[src/rtl/cache_pkg.sv]
// rtl/cache_pkg.sv - shared types and default widths for the data cache controller
package cache_pkg;

    localparam int DEF_DATA_WIDTH = 32;
    localparam int DEF_ADDR_WIDTH = 32;

    typedef enum logic [2:0] {
        ST_IDLE   = 3'd0,
        ST_MEM_RD = 3'd1,
        ST_FILL   = 3'd2,
        ST_RESP   = 3'd3,
        ST_MEM_WR = 3'd4
    } state_e;

endpackage

[src/rtl/dcache_controller_if.sv]
// rtl/dcache_controller_if.sv - CPU, cache-array and memory signals of the data cache controller
interface dcache_controller_if #(
    parameter int DATA_WIDTH = 32,
    parameter int ADDR_WIDTH = 32,
    parameter int CNT_WIDTH  = 16
);
    logic                  cpu_req_i;
    logic                  cpu_we_i;
    logic [ADDR_WIDTH-1:0] cpu_addr_i;
    logic [DATA_WIDTH-1:0] cpu_wdata_i;
    logic [DATA_WIDTH-1:0] cpu_rdata_o;
    logic                  cpu_stall_o;
    logic [ADDR_WIDTH-1:0] cache_addr_o;
    logic [DATA_WIDTH-1:0] cache_wdata_o;
    logic                  cache_fill_o;
    logic                  cache_overwrite_o;
    logic                  cache_hit_i;
    logic [DATA_WIDTH-1:0] cache_rdata_i;
    logic                  mem_req_o;
    logic                  mem_we_o;
    logic [ADDR_WIDTH-1:0] mem_addr_o;
    logic [DATA_WIDTH-1:0] mem_wdata_o;
    logic                  mem_ready_i;
    logic [DATA_WIDTH-1:0] mem_rdata_i;
    logic [CNT_WIDTH-1:0]  hit_count_o;
    logic [CNT_WIDTH-1:0]  miss_count_o;

    // Controller side
    modport master (
        input  cpu_req_i, cpu_we_i, cpu_addr_i, cpu_wdata_i,
        input  cache_hit_i, cache_rdata_i, mem_ready_i, mem_rdata_i,
        output cpu_rdata_o, cpu_stall_o, cache_addr_o, cache_wdata_o,
        output cache_fill_o, cache_overwrite_o, mem_req_o, mem_we_o,
        output mem_addr_o, mem_wdata_o, hit_count_o, miss_count_o
    );

    // CPU, cache array and memory side
    modport slave (
        output cpu_req_i, cpu_we_i, cpu_addr_i, cpu_wdata_i,
        output cache_hit_i, cache_rdata_i, mem_ready_i, mem_rdata_i,
        input  cpu_rdata_o, cpu_stall_o, cache_addr_o, cache_wdata_o,
        input  cache_fill_o, cache_overwrite_o, mem_req_o, mem_we_o,
        input  mem_addr_o, mem_wdata_o, hit_count_o, miss_count_o
    );

endinterface

[src/rtl/dcache_controller_sat_counter.sv]
// rtl/dcache_controller_sat_counter.sv - saturating event counter
module sat_counter #(
    parameter int WIDTH = 16
) (
    input  logic             clk,
    input  logic             rst,
    input  logic             inc,
    output logic [WIDTH-1:0] count
);

    // Count up on inc and stick at all-ones instead of wrapping
    always_ff @(posedge clk) begin
        if (rst) begin
            count <= '0;
        end else if (inc && (count != '1)) begin
            count <= count + WIDTH'(1);
        end
    end

endmodule

[src/rtl/dcache_controller.sv]
// rtl/dcache_controller.sv - write-through, read-allocate sequencer for a 2-way data cache
module dcache_controller
    import cache_pkg::*;
#(
    parameter int DATA_WIDTH = DEF_DATA_WIDTH,
    parameter int ADDR_WIDTH = DEF_ADDR_WIDTH,
    parameter int CNT_WIDTH  = 16
) (
    input  logic                clk,
    input  logic                rst,
    dcache_controller_if.master bus
);

    state_e                state_q, state_d;
    logic [ADDR_WIDTH-1:0] addr_q;
    logic [DATA_WIDTH-1:0] wdata_q;
    logic [DATA_WIDTH-1:0] rdata_q;

    logic                  capture;
    logic                  latch_rd;
    logic                  hit_inc;
    logic                  miss_inc;
    logic                  stall;
    logic [DATA_WIDTH-1:0] rdata;
    logic [ADDR_WIDTH-1:0] cache_addr;
    logic [DATA_WIDTH-1:0] cache_wdata;
    logic                  fill;
    logic                  overwrite;
    logic                  mem_req;
    logic                  mem_we;

    // State, captured request and latched memory read data
    always_ff @(posedge clk) begin
        if (rst) begin
            state_q <= ST_IDLE;
            addr_q  <= '0;
            wdata_q <= '0;
            rdata_q <= '0;
        end else begin
            state_q <= state_d;
            if (capture) begin
                // Word aligned: the byte offset never reaches memory
                addr_q  <= {bus.cpu_addr_i[ADDR_WIDTH-1:2], 2'b00};
                wdata_q <= bus.cpu_wdata_i;
            end
            if (latch_rd) begin
                rdata_q <= bus.mem_rdata_i;
            end
        end
    end

    // Next state and per-state outputs; hits complete in IDLE with no extra cycle
    always_comb begin
        state_d     = state_q;
        stall       = 1'b0;
        rdata       = '0;
        cache_addr  = (state_q == ST_IDLE) ? bus.cpu_addr_i : addr_q;
        cache_wdata = '0;
        fill        = 1'b0;
        overwrite   = 1'b0;
        mem_req     = 1'b0;
        mem_we      = 1'b0;
        capture     = 1'b0;
        latch_rd    = 1'b0;
        hit_inc     = 1'b0;
        miss_inc    = 1'b0;
        case (state_q)
            ST_IDLE: begin
                if (bus.cpu_req_i) begin
                    if (bus.cpu_we_i) begin
                        // Write-through: keep a hitting line coherent, never allocate
                        stall   = 1'b1;
                        capture = 1'b1;
                        state_d = ST_MEM_WR;
                        if (bus.cache_hit_i) begin
                            overwrite   = 1'b1;
                            cache_wdata = bus.cpu_wdata_i;
                        end
                    end else if (bus.cache_hit_i) begin
                        rdata   = bus.cache_rdata_i;
                        hit_inc = 1'b1;
                    end else begin
                        stall    = 1'b1;
                        capture  = 1'b1;
                        miss_inc = 1'b1;
                        state_d  = ST_MEM_RD;
                    end
                end
            end
            ST_MEM_RD: begin
                mem_req = 1'b1;
                stall   = 1'b1;
                if (bus.mem_ready_i) begin
                    latch_rd = 1'b1;
                    state_d  = ST_FILL;
                end
            end
            ST_FILL: begin
                fill        = 1'b1;
                cache_wdata = rdata_q;
                stall       = 1'b1;
                state_d     = ST_RESP;
            end
            ST_RESP: begin
                rdata   = rdata_q;
                state_d = ST_IDLE;
            end
            ST_MEM_WR: begin
                mem_req = 1'b1;
                mem_we  = 1'b1;
                stall   = ~bus.mem_ready_i;
                if (bus.mem_ready_i) begin
                    state_d = ST_IDLE;
                end
            end
            default: begin
                state_d = ST_IDLE;
            end
        endcase
    end

    sat_counter #(.WIDTH(CNT_WIDTH)) u_hit_cnt (
        .clk   (clk),
        .rst   (rst),
        .inc   (hit_inc),
        .count (bus.hit_count_o)
    );

    sat_counter #(.WIDTH(CNT_WIDTH)) u_miss_cnt (
        .clk   (clk),
        .rst   (rst),
        .inc   (miss_inc),
        .count (bus.miss_count_o)
    );

    assign bus.cpu_rdata_o       = rdata;
    assign bus.cpu_stall_o       = stall;
    assign bus.cache_addr_o      = cache_addr;
    assign bus.cache_wdata_o     = cache_wdata;
    assign bus.cache_fill_o      = fill;
    assign bus.cache_overwrite_o = overwrite;
    assign bus.mem_req_o         = mem_req;
    assign bus.mem_we_o          = mem_we;
    assign bus.mem_addr_o        = addr_q;
    assign bus.mem_wdata_o       = wdata_q;

    // Fill happens only in FILL and overwrite only in IDLE, so they can never coincide
    a_fill_overwrite_exclusive: assert property (
        @(posedge clk) disable iff (rst) !(fill && overwrite)
    );

endmodule

[src/flat_wrapper.sv]
// flat-port wrapper written by rule: the top's interface ports become plain ports
module dcache_controller_flat import cache_pkg::*;
#(
    parameter int DATA_WIDTH = DEF_DATA_WIDTH,
    parameter int ADDR_WIDTH = DEF_ADDR_WIDTH,
    parameter int CNT_WIDTH  = 16
)
  (clk, rst, bus_cpu_req_i, bus_cpu_we_i, bus_cpu_addr_i, bus_cpu_wdata_i, bus_cache_hit_i, bus_cache_rdata_i, bus_mem_ready_i, bus_mem_rdata_i, bus_cpu_rdata_o, bus_cpu_stall_o, bus_cache_addr_o, bus_cache_wdata_o, bus_cache_fill_o, bus_cache_overwrite_o, bus_mem_req_o, bus_mem_we_o, bus_mem_addr_o, bus_mem_wdata_o, bus_hit_count_o, bus_miss_count_o);
  dcache_controller_if #(.DATA_WIDTH(DATA_WIDTH), .ADDR_WIDTH(ADDR_WIDTH), .CNT_WIDTH(CNT_WIDTH)) bus_i ();
  input  logic clk;
  input  logic rst;
  input wire logic [$bits(bus_i.cpu_req_i)-1:0] bus_cpu_req_i;
  input wire logic [$bits(bus_i.cpu_we_i)-1:0] bus_cpu_we_i;
  input wire logic [$bits(bus_i.cpu_addr_i)-1:0] bus_cpu_addr_i;
  input wire logic [$bits(bus_i.cpu_wdata_i)-1:0] bus_cpu_wdata_i;
  input wire logic [$bits(bus_i.cache_hit_i)-1:0] bus_cache_hit_i;
  input wire logic [$bits(bus_i.cache_rdata_i)-1:0] bus_cache_rdata_i;
  input wire logic [$bits(bus_i.mem_ready_i)-1:0] bus_mem_ready_i;
  input wire logic [$bits(bus_i.mem_rdata_i)-1:0] bus_mem_rdata_i;
  output wire logic [$bits(bus_i.cpu_rdata_o)-1:0] bus_cpu_rdata_o;
  output wire logic [$bits(bus_i.cpu_stall_o)-1:0] bus_cpu_stall_o;
  output wire logic [$bits(bus_i.cache_addr_o)-1:0] bus_cache_addr_o;
  output wire logic [$bits(bus_i.cache_wdata_o)-1:0] bus_cache_wdata_o;
  output wire logic [$bits(bus_i.cache_fill_o)-1:0] bus_cache_fill_o;
  output wire logic [$bits(bus_i.cache_overwrite_o)-1:0] bus_cache_overwrite_o;
  output wire logic [$bits(bus_i.mem_req_o)-1:0] bus_mem_req_o;
  output wire logic [$bits(bus_i.mem_we_o)-1:0] bus_mem_we_o;
  output wire logic [$bits(bus_i.mem_addr_o)-1:0] bus_mem_addr_o;
  output wire logic [$bits(bus_i.mem_wdata_o)-1:0] bus_mem_wdata_o;
  output wire logic [$bits(bus_i.hit_count_o)-1:0] bus_hit_count_o;
  output wire logic [$bits(bus_i.miss_count_o)-1:0] bus_miss_count_o;
  assign bus_i.cpu_req_i = bus_cpu_req_i;
  assign bus_i.cpu_we_i = bus_cpu_we_i;
  assign bus_i.cpu_addr_i = bus_cpu_addr_i;
  assign bus_i.cpu_wdata_i = bus_cpu_wdata_i;
  assign bus_i.cache_hit_i = bus_cache_hit_i;
  assign bus_i.cache_rdata_i = bus_cache_rdata_i;
  assign bus_i.mem_ready_i = bus_mem_ready_i;
  assign bus_i.mem_rdata_i = bus_mem_rdata_i;
  assign bus_cpu_rdata_o = bus_i.cpu_rdata_o;
  assign bus_cpu_stall_o = bus_i.cpu_stall_o;
  assign bus_cache_addr_o = bus_i.cache_addr_o;
  assign bus_cache_wdata_o = bus_i.cache_wdata_o;
  assign bus_cache_fill_o = bus_i.cache_fill_o;
  assign bus_cache_overwrite_o = bus_i.cache_overwrite_o;
  assign bus_mem_req_o = bus_i.mem_req_o;
  assign bus_mem_we_o = bus_i.mem_we_o;
  assign bus_mem_addr_o = bus_i.mem_addr_o;
  assign bus_mem_wdata_o = bus_i.mem_wdata_o;
  assign bus_hit_count_o = bus_i.hit_count_o;
  assign bus_miss_count_o = bus_i.miss_count_o;
  dcache_controller #(.DATA_WIDTH(DATA_WIDTH), .ADDR_WIDTH(ADDR_WIDTH), .CNT_WIDTH(CNT_WIDTH)) u_core (.clk(clk), .rst(rst), .bus(bus_i));
endmodule
[config.mk]
export PLATFORM = asap7
export DESIGN_NAME = dcache_controller_flat
export DESIGN_NICKNAME = d
export VERILOG_FILES = /design/src/rtl/cache_pkg.sv /design/src/rtl/dcache_controller_if.sv /design/src/rtl/dcache_controller_sat_counter.sv /design/src/rtl/dcache_controller.sv /design/src/flat_wrapper.sv
export SDC_FILE = /design/constraint.sdc
export NUM_CORES = 1
export LEC_CHECK = 0
export ABC_AREA = 1
export ABC_CLOCK_PERIOD_IN_PS = 275
export BUFFER_PORTS_ARGS = -buffer_cell BUFx3_ASAP7_75t_R
export CAP_MARGIN = 20
export CORE_UTILIZATION = 29
export CORNER = BC
export CTS_CLUSTER_DIAMETER = 30
export DETAILED_ROUTE_END_ITERATION = 6
export HOLD_SLACK_MARGIN = 2.0
export PLACE_DENSITY = 0.53
export SYNTH_ARGS = -nofsm -noshare
export SYNTH_HDL_FRONTEND = slang
export SYNTH_HIERARCHICAL = 1
export SYNTH_MINIMUM_KEEP_SIZE = 0
export SYNTH_SLANG_ARGS = --single-unit
[constraint.sdc]
# times in ps, capacitances in fF
create_clock -name clk -period 275 [get_ports clk]
set_input_delay 13.75 -clock clk [delete_from_list [all_inputs] [get_ports clk]]
set_output_delay 13.75 -clock clk [all_outputs]
set_load 2 [all_outputs]
==> metrics.txt, run 1 <==
sequential fraction of the synthesis area 34.6%; max-slew violation count 0; port buffer count 328; global route overflow 0; Worst-Margin Slew roughly 96 ps; CTS tree built; fmax roughly 3.7 GHz; reg-to-reg startpoint u_core/state_q[2]; Clock Sinks roughly 130; FF+latch count, synth approximately 130; Synth async-reset ratio 0%; VDD IR-drop max 4.31 mV; maxcap violations 0; CP required about 260 ps; via count 10,678; CP Capture Type primary output; First DRT Iteration DRCs 111; hold path cells 6; Setup WS post-layout around 5.5 ps; clk slew on worst S/H paths 11 ps; Final setup viols 0; Final Critical Period 270 ps; Post-DRT Antenna Nets 0; Slew HR between 70% and 80%; syn_area_per_cell about 0.12 µm²; setup tns final 0 ps; number of global-route vias before repair slightly above 10,000; DP Worst Slack 14.0 ps; post-route design area 174 µm²; die area 456 µm²; placed cell count 1,346; Hold Violations, Final 0; Worst R2R End u_core/bus.mem_addr_o[19]; filler-free cell count of the finished design 1,770; WS Path Type reg -> out; Inserted Diodes 0; per-cell routed wire length between 1.5 and 2 µm; IO Pins between 300 and 400; reg-to-reg slack, setup 37 ps; die height around 21 µm; Pre-Repair DR Iteration Count 4; synthesized cell area 109 µm²; Mapped Cells 914; total track usage 8.85%; Worst Min Path Start bus_cpu_req_i; Area Overhead vs Synth 59.8%; Cell Pwr Density about 14,000 nW/µm²; Clock Latency Late Sink slightly above 60 ps; final wirelength between 3 and 4 mm; commonest non-fill, non-tap cells in the layout 389 x BUFx2, 343 x BUFx3, 144 x INVx1; pin count of the biggest net entering global routing 53; share of layout cells above drive strength 1 a little over half; num rows 71; final period utilization 98.0%; Worst Reg-to-Reg Cells 9; first-pass GRT wire length 5.14 mm; status finished clean; warnings from Yosys 35; Final Wtd Congestion 0.572; static leakage 108 nW; vias per inst 6.03; H-tree depth 4; crit start category flop; DIE WIDTH 21.4 µm; crit path DAT 256 ps; clock skew 3.43 ps; root buffer cell BUFx4; Most used DFF post-synth DFFHQNx1; RSZ-0062 raised after global routing true; DP HPWL 2.43 mm; Hold WC Path Type in -> reg; commonest non-fill, non-tap cell in the layout BUFx2; nets 1,751; hold endpoint u_core/state_q[1]; drt drc 0; clock buffer count from CTS 17; clk buf depth 2; Total Power between 0.002 and 0.003 W; crit-path max FO 30; core area ~370 µm²; Starting Density between 20% and 30%; Synth cell types 26; placed cell area 139 µm²
[state kept, by name, indices dropped and copies added (netlist names)]
signal                   flops
u_core/u_hit_cnt/count      16
u_core/rdata_q              32
u_core/state_q               3
u_core/bus.mem_addr_o       30
u_core/bus.mem_wdata_o      32
u_core/u_miss_cnt/count     16
[synthesized netlist by cell type (2+ instances only)]
library cell,n,share of area [%]
BUFx2,41,2.7
NOR2x2,13,1.7
NAND2x2,7,0.94
DFFHQNx1,129,35
AND3x1,11,0.89
BUFx6f,2,0.27
NOR3x1,3,0.44
NAND3x1,5,0.74
BUFx3,16,1.3
NOR2x1,109,8.8
INVx2,5,0.27
INVx1,146,5.9
AO21x1,70,5.6
NAND2x1,55,4.4
AND2x2,22,1.8
XOR2x2,6,0.89
AO32x1,32,3.4
AOI21x1,124,13
OA21x2,44,4.1
OAI21x1,68,7.3
[through the flow]
| step | utilization [%] | hold slack, ps |
|---|---|---|
| floorplan | - | 16.5 |
| detailed placement | 37.6 | 28.6 |
| global route | 46.9 | 3.24 |
| finish | 46.9 | 7.00 |
| CTS | 44.7 | -37.7 |
| global placement | 37.6 | 28.2 |
[per-layer routing]
metal	global-route usage (%)	vias to the layer above	wire length, µm
M7	0	-	0
M3	17.3	518	1610
M6	0	0	0
M1	-	4372	-
M4	4.75	198	320
M5	3.34	0	187
M2	18.0	5590	1290
[how the worst max path moves through the flow]
stage / start / endpoint / slack (ps) / cells past startpoint
after floorplan: u_core/state_q[1] / u_core/u_hit_cnt/count[4] / 37 / 10
after global placement: u_core/state_q[1] / u_core/u_hit_cnt/count[10] / 18 / 9
after detailed placement: u_core/state_q[1] / u_core/u_hit_cnt/count[10] / 14 / 9
after CTS: u_core/state_q[2] / bus_cpu_rdata_o[0] / -0.8 / 7
after global routing: u_core/state_q[0] / bus_cpu_stall_o / -5 / 7
final: u_core/state_q[2] / bus_cpu_rdata_o[7] / 5 / 7
[critical path, stage by stage, from the launching register on]
cell      delay [ps]
DFFHQNx2          46
NAND2x2           17
NOR2x2            15
NAND2x1           17
INVx3             14
BUFx6f            20
AO21x1            28
BUFx3             15
[power breakdown]
| group | internal (W) | leakage [nW] | switching, W | total (W) |
|---|---|---|---|---|
| sequential | 0.000810 | 21.2 | 0.0000656 | 0.000876 |
| combinational | 0.000455 | 82.1 | 0.000401 | 0.000856 |
| clock | 0.000493 | 4.70 | 0.000289 | 0.000782 |
| total | 0.00176 | 108 | 0.000756 | 0.00251 |
[cell families (layout without fill, tap and decap cells)]
kind of cell | count (synthesis) | in the layout | synth area share (%)
buf+inv | 210 | 922 | 10.4
xor+xnor | 6 | 6 | 0.885
flops | 129 | 129 | 34.6
compound gates | 339 | 339 | 34.0
simple gates | 229 | 230 | 20.1
other cells | 1 | 2 | 0.0402
[final cells by class]
class | count | area (µm²)
fillers | 1971 | 197
flip-flops and latches | 129 | 37.7
clock buffers | 28 | 4.99
multi-input cells | 575 | 59.9
tie cells | 2 | 0.0875
repair buffers | 741 | 60.1
inverters | 151 | 6.72
clock inverters | 2 | 0.146
well taps | 142 | 4.14
[repair_timing]
action | in CTS | in global routing
hold buffers | 278 | 108
resized for setup | 12 | 5
endpoints found under the hold margin | 107 | 57
endpoints found under the setup margin | 57 | 66
cloned | 1 | 0
setup buffers | 5 | 2
pin swaps | 3 | 12
(Power assumes the default switching activity.)
==> run 2, diff against run 1 <==
CORE_MARGIN = 2   (was not set)
==> run 2 against run 1 <==
  * Clock power is 20% higher
  * Design area increased by 0.85%
  * Via count shrank 0.71%
  * Combinational power grew 2.8%
  * Hold slack improved by 0.10 ps
  * First-iteration DRC count is 23% higher
  * Sequential share of layout area fell by 0.18 points
  * Non-clock buffer count is 4 higher
==> metrics.txt, run 2 (synthesis results as in run 1) <==
Comb power frac 32.6% (was 34.1%); first-pass GRT wire length 5.34 mm (was 5.14 mm); Hold Violations, Final 0 (unchanged); crit path buf inv count 3 (unchanged); Setup WS post-layout 3.16 ps (was 5.46 ps); reg-to-reg slack, setup 41 ps (was 37 ps); clk buf depth 2 (unchanged); vias per inst 5.98 (was 6.03); static leakage 110 nW (was 108 nW); pin count of the biggest net entering global routing 94 (was 53); placed cell area 140 µm² (was 139 µm²); Starting Density 29.4% (was 29.3%); maxcap violations 0 (unchanged); final period utilization 98.9% (was 98.0%); clock skew 3.22 ps (was 3.43 ps); num rows 71 (unchanged); crit path DAT 258 ps (was 256 ps); crit-path max FO 47 (was 30); Finished Core Util 47.4% (was 46.9%); total track usage 7.83% (was 8.85%); crit start category flop (unchanged); max-slew violation count 0 (unchanged); Worst Min Path Start bus_cpu_wdata_i[23] (was bus_cpu_req_i); reg-to-reg startpoint u_core/state_q[2] (unchanged); port buffer count 328 (unchanged); VDD IR-drop max 4.74 mV (was 4.31 mV); WS Path Type reg -> out (unchanged); Pre-Repair DR Iteration Count 4 (unchanged); status finished clean (unchanged); Worst R2R End u_core/rdata_q[21] (was u_core/bus.mem_addr_o[19]); die area 546 µm² (was 456 µm²); Slew HR 37.4% (was 70.1%); Clock Latency Late Sink 63 ps (was 62 ps); share of layout cells above drive strength 1 53.9% (about the same); First DRT Iteration DRCs 137 (was 111); Final setup viols 0 (unchanged); drt drc 0 (unchanged); clock network power share 34.9% (was 31.1%); Worst path slowest cell DFFHQNx2 (unchanged); nets 1,754 (was 1,751); DP HPWL 2.73 mm (was 2.43 mm); global route overflow 0 (unchanged); Int Power 0.00191 W (was 0.00176 W); Total Power 0.00270 W (was 0.00251 W); CTS tree built (unchanged); post-route design area 175 µm² (was 174 µm²); IO Pins 331 (unchanged); clk slew on worst S/H paths 11 ps (about the same); Clock Sinks 129 (unchanged); clock buffer count from CTS 17 (unchanged); Area Overhead vs Synth 61.2% (was 59.8%); fmax 3.68 GHz (was 3.71 GHz); DIE WIDTH 23.4 µm (was 21.4 µm); sequential share of power 32.5% (was 34.8%); crit-path cells NAND2x2, NOR2x2, BUFx6f, BUFx16f, AO32x1, BUFx3 (was NAND2x2, NOR2x2, NAND2x1, INVx3, BUFx6f, AO21x1, BUFx3); core area 370 µm² (was 371 µm²); Final Critical Period 272 ps (was 270 ps); Cell Pwr Density 15,400 nW/µm² (was 14,500 nW/µm²); hold path cells 5 (was 6); root buffer cell BUFx4 (unchanged); per-cell routed wire length 2.07 µm (was 1.92 µm); H-tree depth 4 (unchanged); Worst path top cell family by delay flip-flops (was simple AND/OR/NAND/NOR gates); slowest stage delay, CP 50 ps (was 46 ps); CP required 261 ps (about the same); Post-DRT Antenna Nets 0 (unchanged); Final Wtd Congestion 0.582 (was 0.572); Sw Ratio 29.0% (was 30.1%); Hold WC Path Type in -> reg (unchanged); die height 23.4 µm (was 21.4 µm); hold endpoint u_core/bus.mem_wdata_o[23] (was u_core/state_q[1]); RSZ-0062 raised after global routing true (unchanged); via count 10,602 (was 10,678); commonest non-fill, non-tap cells in the layout 388 x BUFx2, 348 x BUFx3, 144 x INVx1 (was 389 x BUFx2, 343 x BUFx3, 144 x INVx1); final wirelength 3.68 mm (was 3.40 mm); Worst-Margin Slew 200 ps (was 95.8 ps); number of global-route vias before repair 9,805 (was 10,316); Inserted Diodes 0 (unchanged); Worst Reg-to-Reg Cells 8 (was 9); commonest non-fill, non-tap cell in the layout BUFx2 (unchanged); DP Worst Slack 35.6 ps (was 14.0 ps); CP Capture Type primary output (unchanged); Sw Pwr 0.000783 W (was 0.000756 W)
[run 2: cell count changes in the layout (fill, tap and decap cells not counted), moves of 2 or more]
cell     before  now
BUFx24        0    5
BUFx3       343  348
BUFx12        4    2
BUFx12f       2    0
BUFx6f        9    7
[run 2: worst register-to-register path: stages (launching register included)]
cell	delay, ps
DFFHQNx2	50
NAND2x2	16
NOR2x1	22
NAND2x2	41
BUFx6f	37
OAI21x1	18
BUFx2	18
AOI21x1	9
BUFx2	15
[run 2: routing by layer]
metal	wire (µm)	up-vias	track usage, %
M1	-	4379	-
M2	1330	5438	15.6
M3	1630	586	14.6
M4	472	199	5.56
M5	240	0	2.90
M6	0	0	0
M7	0	-	0
[run 2: area by class of cell]
cell class / count / area [µm²]
repair buffers: 745 / 60.6
clock inverters: 3 / 0.219
inverters: 151 / 6.71
flip-flops and latches: 129 / 37.7
fillers: 1978 / 194
multi-input cells: 574 / 59.7
clock buffers: 28 / 6.12
tie cells: 2 / 0.0875
well taps: 142 / 4.14
[run 2: what timing repair did]
| action | 4_1_cts | 5_1_grt |
|---|---|---|
| setup buffers | 1 | 6 |
| endpoints found under the setup margin | 63 | 85 |
| gates cloned | 0 | 1 |
| pin swaps | 0 | 9 |
| endpoints found under the hold margin | 97 | 47 |
| resized for setup | 6 | 6 |
| hold buffers | 278 | 109 |
[run 2: stage by stage]
| stage | setup TNS [ps] | instances | hold slack, ps |
|---|---|---|---|
| floorplan | 0 | 915 | 16.5 |
| global placement | 0 | 1348 | 28.9 |
| detailed placement | 0 | 1348 | 29.3 |
| CTS | 0 | 1658 | -37.3 |
| global route | -14.0 | 1774 | 3.94 |
| finish | 0 | 1774 | 7.10 |
[run 2: power groups by stage]
stage / logic (W) / registers (W) / clock network, W
floorplan: 0.000423 / 0.000890 / 0
global placement: 0.000695 / 0.000897 / 0
detailed placement: 0.000695 / 0.000897 / 0
CTS: 0.000814 / 0.000877 / 0.000953
global route: 0.000921 / 0.000880 / 0.000978
finish: 0.000880 / 0.000876 / 0.000940
[run 2: worst max path at each step]
stage	startpoint	to	slack [ps]	cells after the start
CTS	u_core/state_q[2]	bus_cpu_rdata_o[31]	0.07	7
global placement	u_core/state_q[1]	u_core/u_miss_cnt/count[3]	37	8
floorplan	u_core/state_q[1]	u_core/u_hit_cnt/count[4]	37	10
detailed placement	u_core/state_q[1]	u_core/u_miss_cnt/count[3]	36	8
global route	u_core/state_q[2]	bus_cache_wdata_o[2]	-3	6
finish	u_core/state_q[2]	bus_cache_wdata_o[2]	3	6
==> run 3, diff against run 2 <==
RECOVER_POWER = 25   (was not set)
==> run 3 against run 2 <==
  * Highest routed layer unchanged
  * Combinational power decreased by 2%
  * Critical endpoint unchanged
  * Count of clock-buffer cells in the layout unchanged
  * Clock skew about the same
  * Sequential power hardly changed
  * Largest cell class is now multi-input gates
  * First-iteration DRC count increased by 9.5%
  * Cell count stayed put
  * Critical path type unchanged
  * Largest power group unchanged
  * Hold slack worse by 0.096 ps
==> metrics.txt, run 3 (synthesis results as in run 1) <==
status finished clean (unchanged); number of global-route vias before repair 9,805 (unchanged); num rows 71 (unchanged); reg-to-reg startpoint u_core/state_q[2] (unchanged); final wirelength 3.69 mm (was 3.68 mm); Post-DRT Antenna Nets 0 (unchanged); total track usage 7.83% (unchanged); vias per inst 6.00 (was 5.98); CP required 261 ps (about the same); Hold Violations, Final 0 (unchanged); Final setup viols 0 (unchanged); core area 370 µm² (unchanged); Final Critical Period 273 ps (was 272 ps); clk buf depth 2 (unchanged); reg-to-reg slack, setup 42 ps (was 41 ps); Area Overhead vs Synth 60.3% (was 61.2%); max-slew violation count 0 (unchanged); placed cell area 140 µm² (unchanged); clock skew 3.22 ps (about the same); clk slew on worst S/H paths 11 ps (about the same); Sw Ratio 29.2% (was 29.0%); Inserted Diodes 0 (unchanged); clock network power share 35.1% (was 34.9%); Final Wtd Congestion 0.582 (unchanged); Cell Pwr Density 15,400 nW/µm² (about the same); CP Capture Type primary output (unchanged); via count 10,641 (was 10,602); H-tree depth 4 (unchanged); Sw Pwr 0.000781 W (was 0.000783 W); crit start category flop (unchanged); post-route design area 174 µm² (was 175 µm²); WS Path Type reg -> out (unchanged); Clock Latency Late Sink 63 ps (about the same); worst setup path start u_core/state_q[2] (unchanged); Worst R2R End u_core/rdata_q[21] (unchanged); First DRT Iteration DRCs 150 (was 137); IO Pins 331 (unchanged); pin count of the biggest net entering global routing 94 (unchanged); die height 23.4 µm (unchanged); crit path capture bus_cache_wdata_o[2] (unchanged); port buffer count 328 (unchanged); global route overflow 0 (unchanged); Hold WC Path Type in -> reg (unchanged); RSZ-0062 raised after global routing true (unchanged); CTS tree built (unchanged); fmax 3.67 GHz (was 3.68 GHz); WHS 7.00 ps (was 7.10 ps); Pre-Repair DR Iteration Count 4 (unchanged); per-cell routed wire length 2.08 µm (was 2.07 µm); maxcap violations 0 (unchanged); root buffer cell BUFx4 (unchanged); share of layout cells above drive strength 1 53.9% (unchanged); static leakage 108 nW (was 110 nW); nets 1,754 (unchanged); Total Power 0.00268 W (was 0.00270 W); die area 546 µm² (unchanged); Comb power frac 32.2% (was 32.6%); crit-path max FO 47 (unchanged); DIE WIDTH 23.4 µm (unchanged); setup tns final 0 ps (unchanged); Worst Reg-to-Reg Cells 8 (unchanged); Slew HR 36.4% (was 37.4%); Worst-Margin Slew 203 ps (was 200 ps); commonest non-fill, non-tap cell in the layout BUFx2 (unchanged); drt drc 0 (unchanged); first-pass GRT wire length 5.34 mm (unchanged); Clock Sinks 129 (unchanged); Int Power 0.00190 W (was 0.00191 W); DP HPWL 2.73 mm (unchanged); clock buffer count from CTS 17 (unchanged); crit path DAT 259 ps (was 258 ps); sequential share of power 32.7% (was 32.5%); final period utilization 99.1% (was 98.9%); VDD IR-drop max 4.75 mV (was 4.74 mV); Starting Density 29.4% (unchanged); commonest non-fill, non-tap cells in the layout 455 x BUFx2, 281 x BUFx3, 144 x INVx1 (was 388 x BUFx2, 348 x BUFx3, 144 x INVx1)
-- run 3: cell types whose count changed in the layout (fill, tap and decap cells not counted) --
| cell | delta |
|---|---|
| BUFx2 | +67 |
| BUFx3 | -67 |
-- run 3: what timing repair did --
item,in CTS,in global routing
endpoints found under the setup margin,63,85
resized for setup,6,6
pin swaps,0,9
setup buffers,1,6
endpoints found under the hold margin,97,47
gates cloned,0,1
hold buffers,278,109
-- run 3: how the worst min path moves through the flow --
stage	cells past startpoint	start	slack (ps)	endpoint
final	5	bus_cpu_wdata_i[23]	7	u_core/bus.mem_wdata_o[23]
after CTS	2	bus_cpu_wdata_i[28]	-37	u_core/bus.mem_wdata_o[28]
after floorplan	2	bus_cpu_addr_i[10]	17	u_core/bus.mem_addr_o[10]
after global placement	3	bus_mem_rdata_i[2]	29	u_core/rdata_q[2]
after global routing	5	bus_cpu_wdata_i[23]	4	u_core/bus.mem_wdata_o[23]
after detailed placement	3	bus_mem_rdata_i[21]	29	u_core/rdata_q[21]
-- run 3: metal layers --
metal | routed length [µm] | global-route usage [%] | vias up | share of wire (%)
M1 | - | - | 4379 | -
M2 | 1340 | 15.6 | 5485 | 36
M3 | 1640 | 14.6 | 578 | 44
M4 | 473 | 5.56 | 199 | 13
M5 | 235 | 2.90 | 0 | 6.4
M6 | 0 | 0 | 0 | 0
M7 | 0 | 0 | - | 0
-- run 3: cell type report --
| class | instances | area (µm²) |
|---|---|---|
| Fill cell | 2001 | 195 |
| Timing Repair Buffer | 745 | 59.6 |
| Multi-Input combinational cell | 574 | 59.7 |
| Sequential cell | 129 | 37.7 |
| Clock buffer | 28 | 6.12 |
| Tie cell | 2 | 0.0875 |
| Inverter | 151 | 6.71 |
| Tap cell | 142 | 4.14 |
| Clock inverter | 3 | 0.219 |
-- run 3: power by group through the flow --
stage	logic [W]	registers (W)	clock network, W
2_1_floorplan	0.000423	0.000890	0
3_3_place_gp	0.000695	0.000897	0
3_5_place_dp	0.000695	0.000897	0
4_1_cts	0.000814	0.000877	0.000953
5_1_grt	0.000902	0.000880	0.000978
6_report	0.000862	0.000876	0.000940
-- run 3: worst max-delay path, stage by stage (launching register included) --
cell	delay, ps
DFFHQNx2	50
NAND2x2	15
NOR2x2	16
BUFx6f	17
BUFx16f	15
AO32x1	36
BUFx3	15
-- run 3: metrics by stage --
step | std cells | setup WS [ps] | util [%]
after floorplan | 915 | 37.2 | -
after global placement | 1348 | 36.9 | 37.8
after detailed placement | 1348 | 35.6 | 37.8
after CTS | 1658 | 0.0690 | 45.0
after global routing | 1774 | -2.66 | 47.2
final | 1774 | 2.50 | 47.2
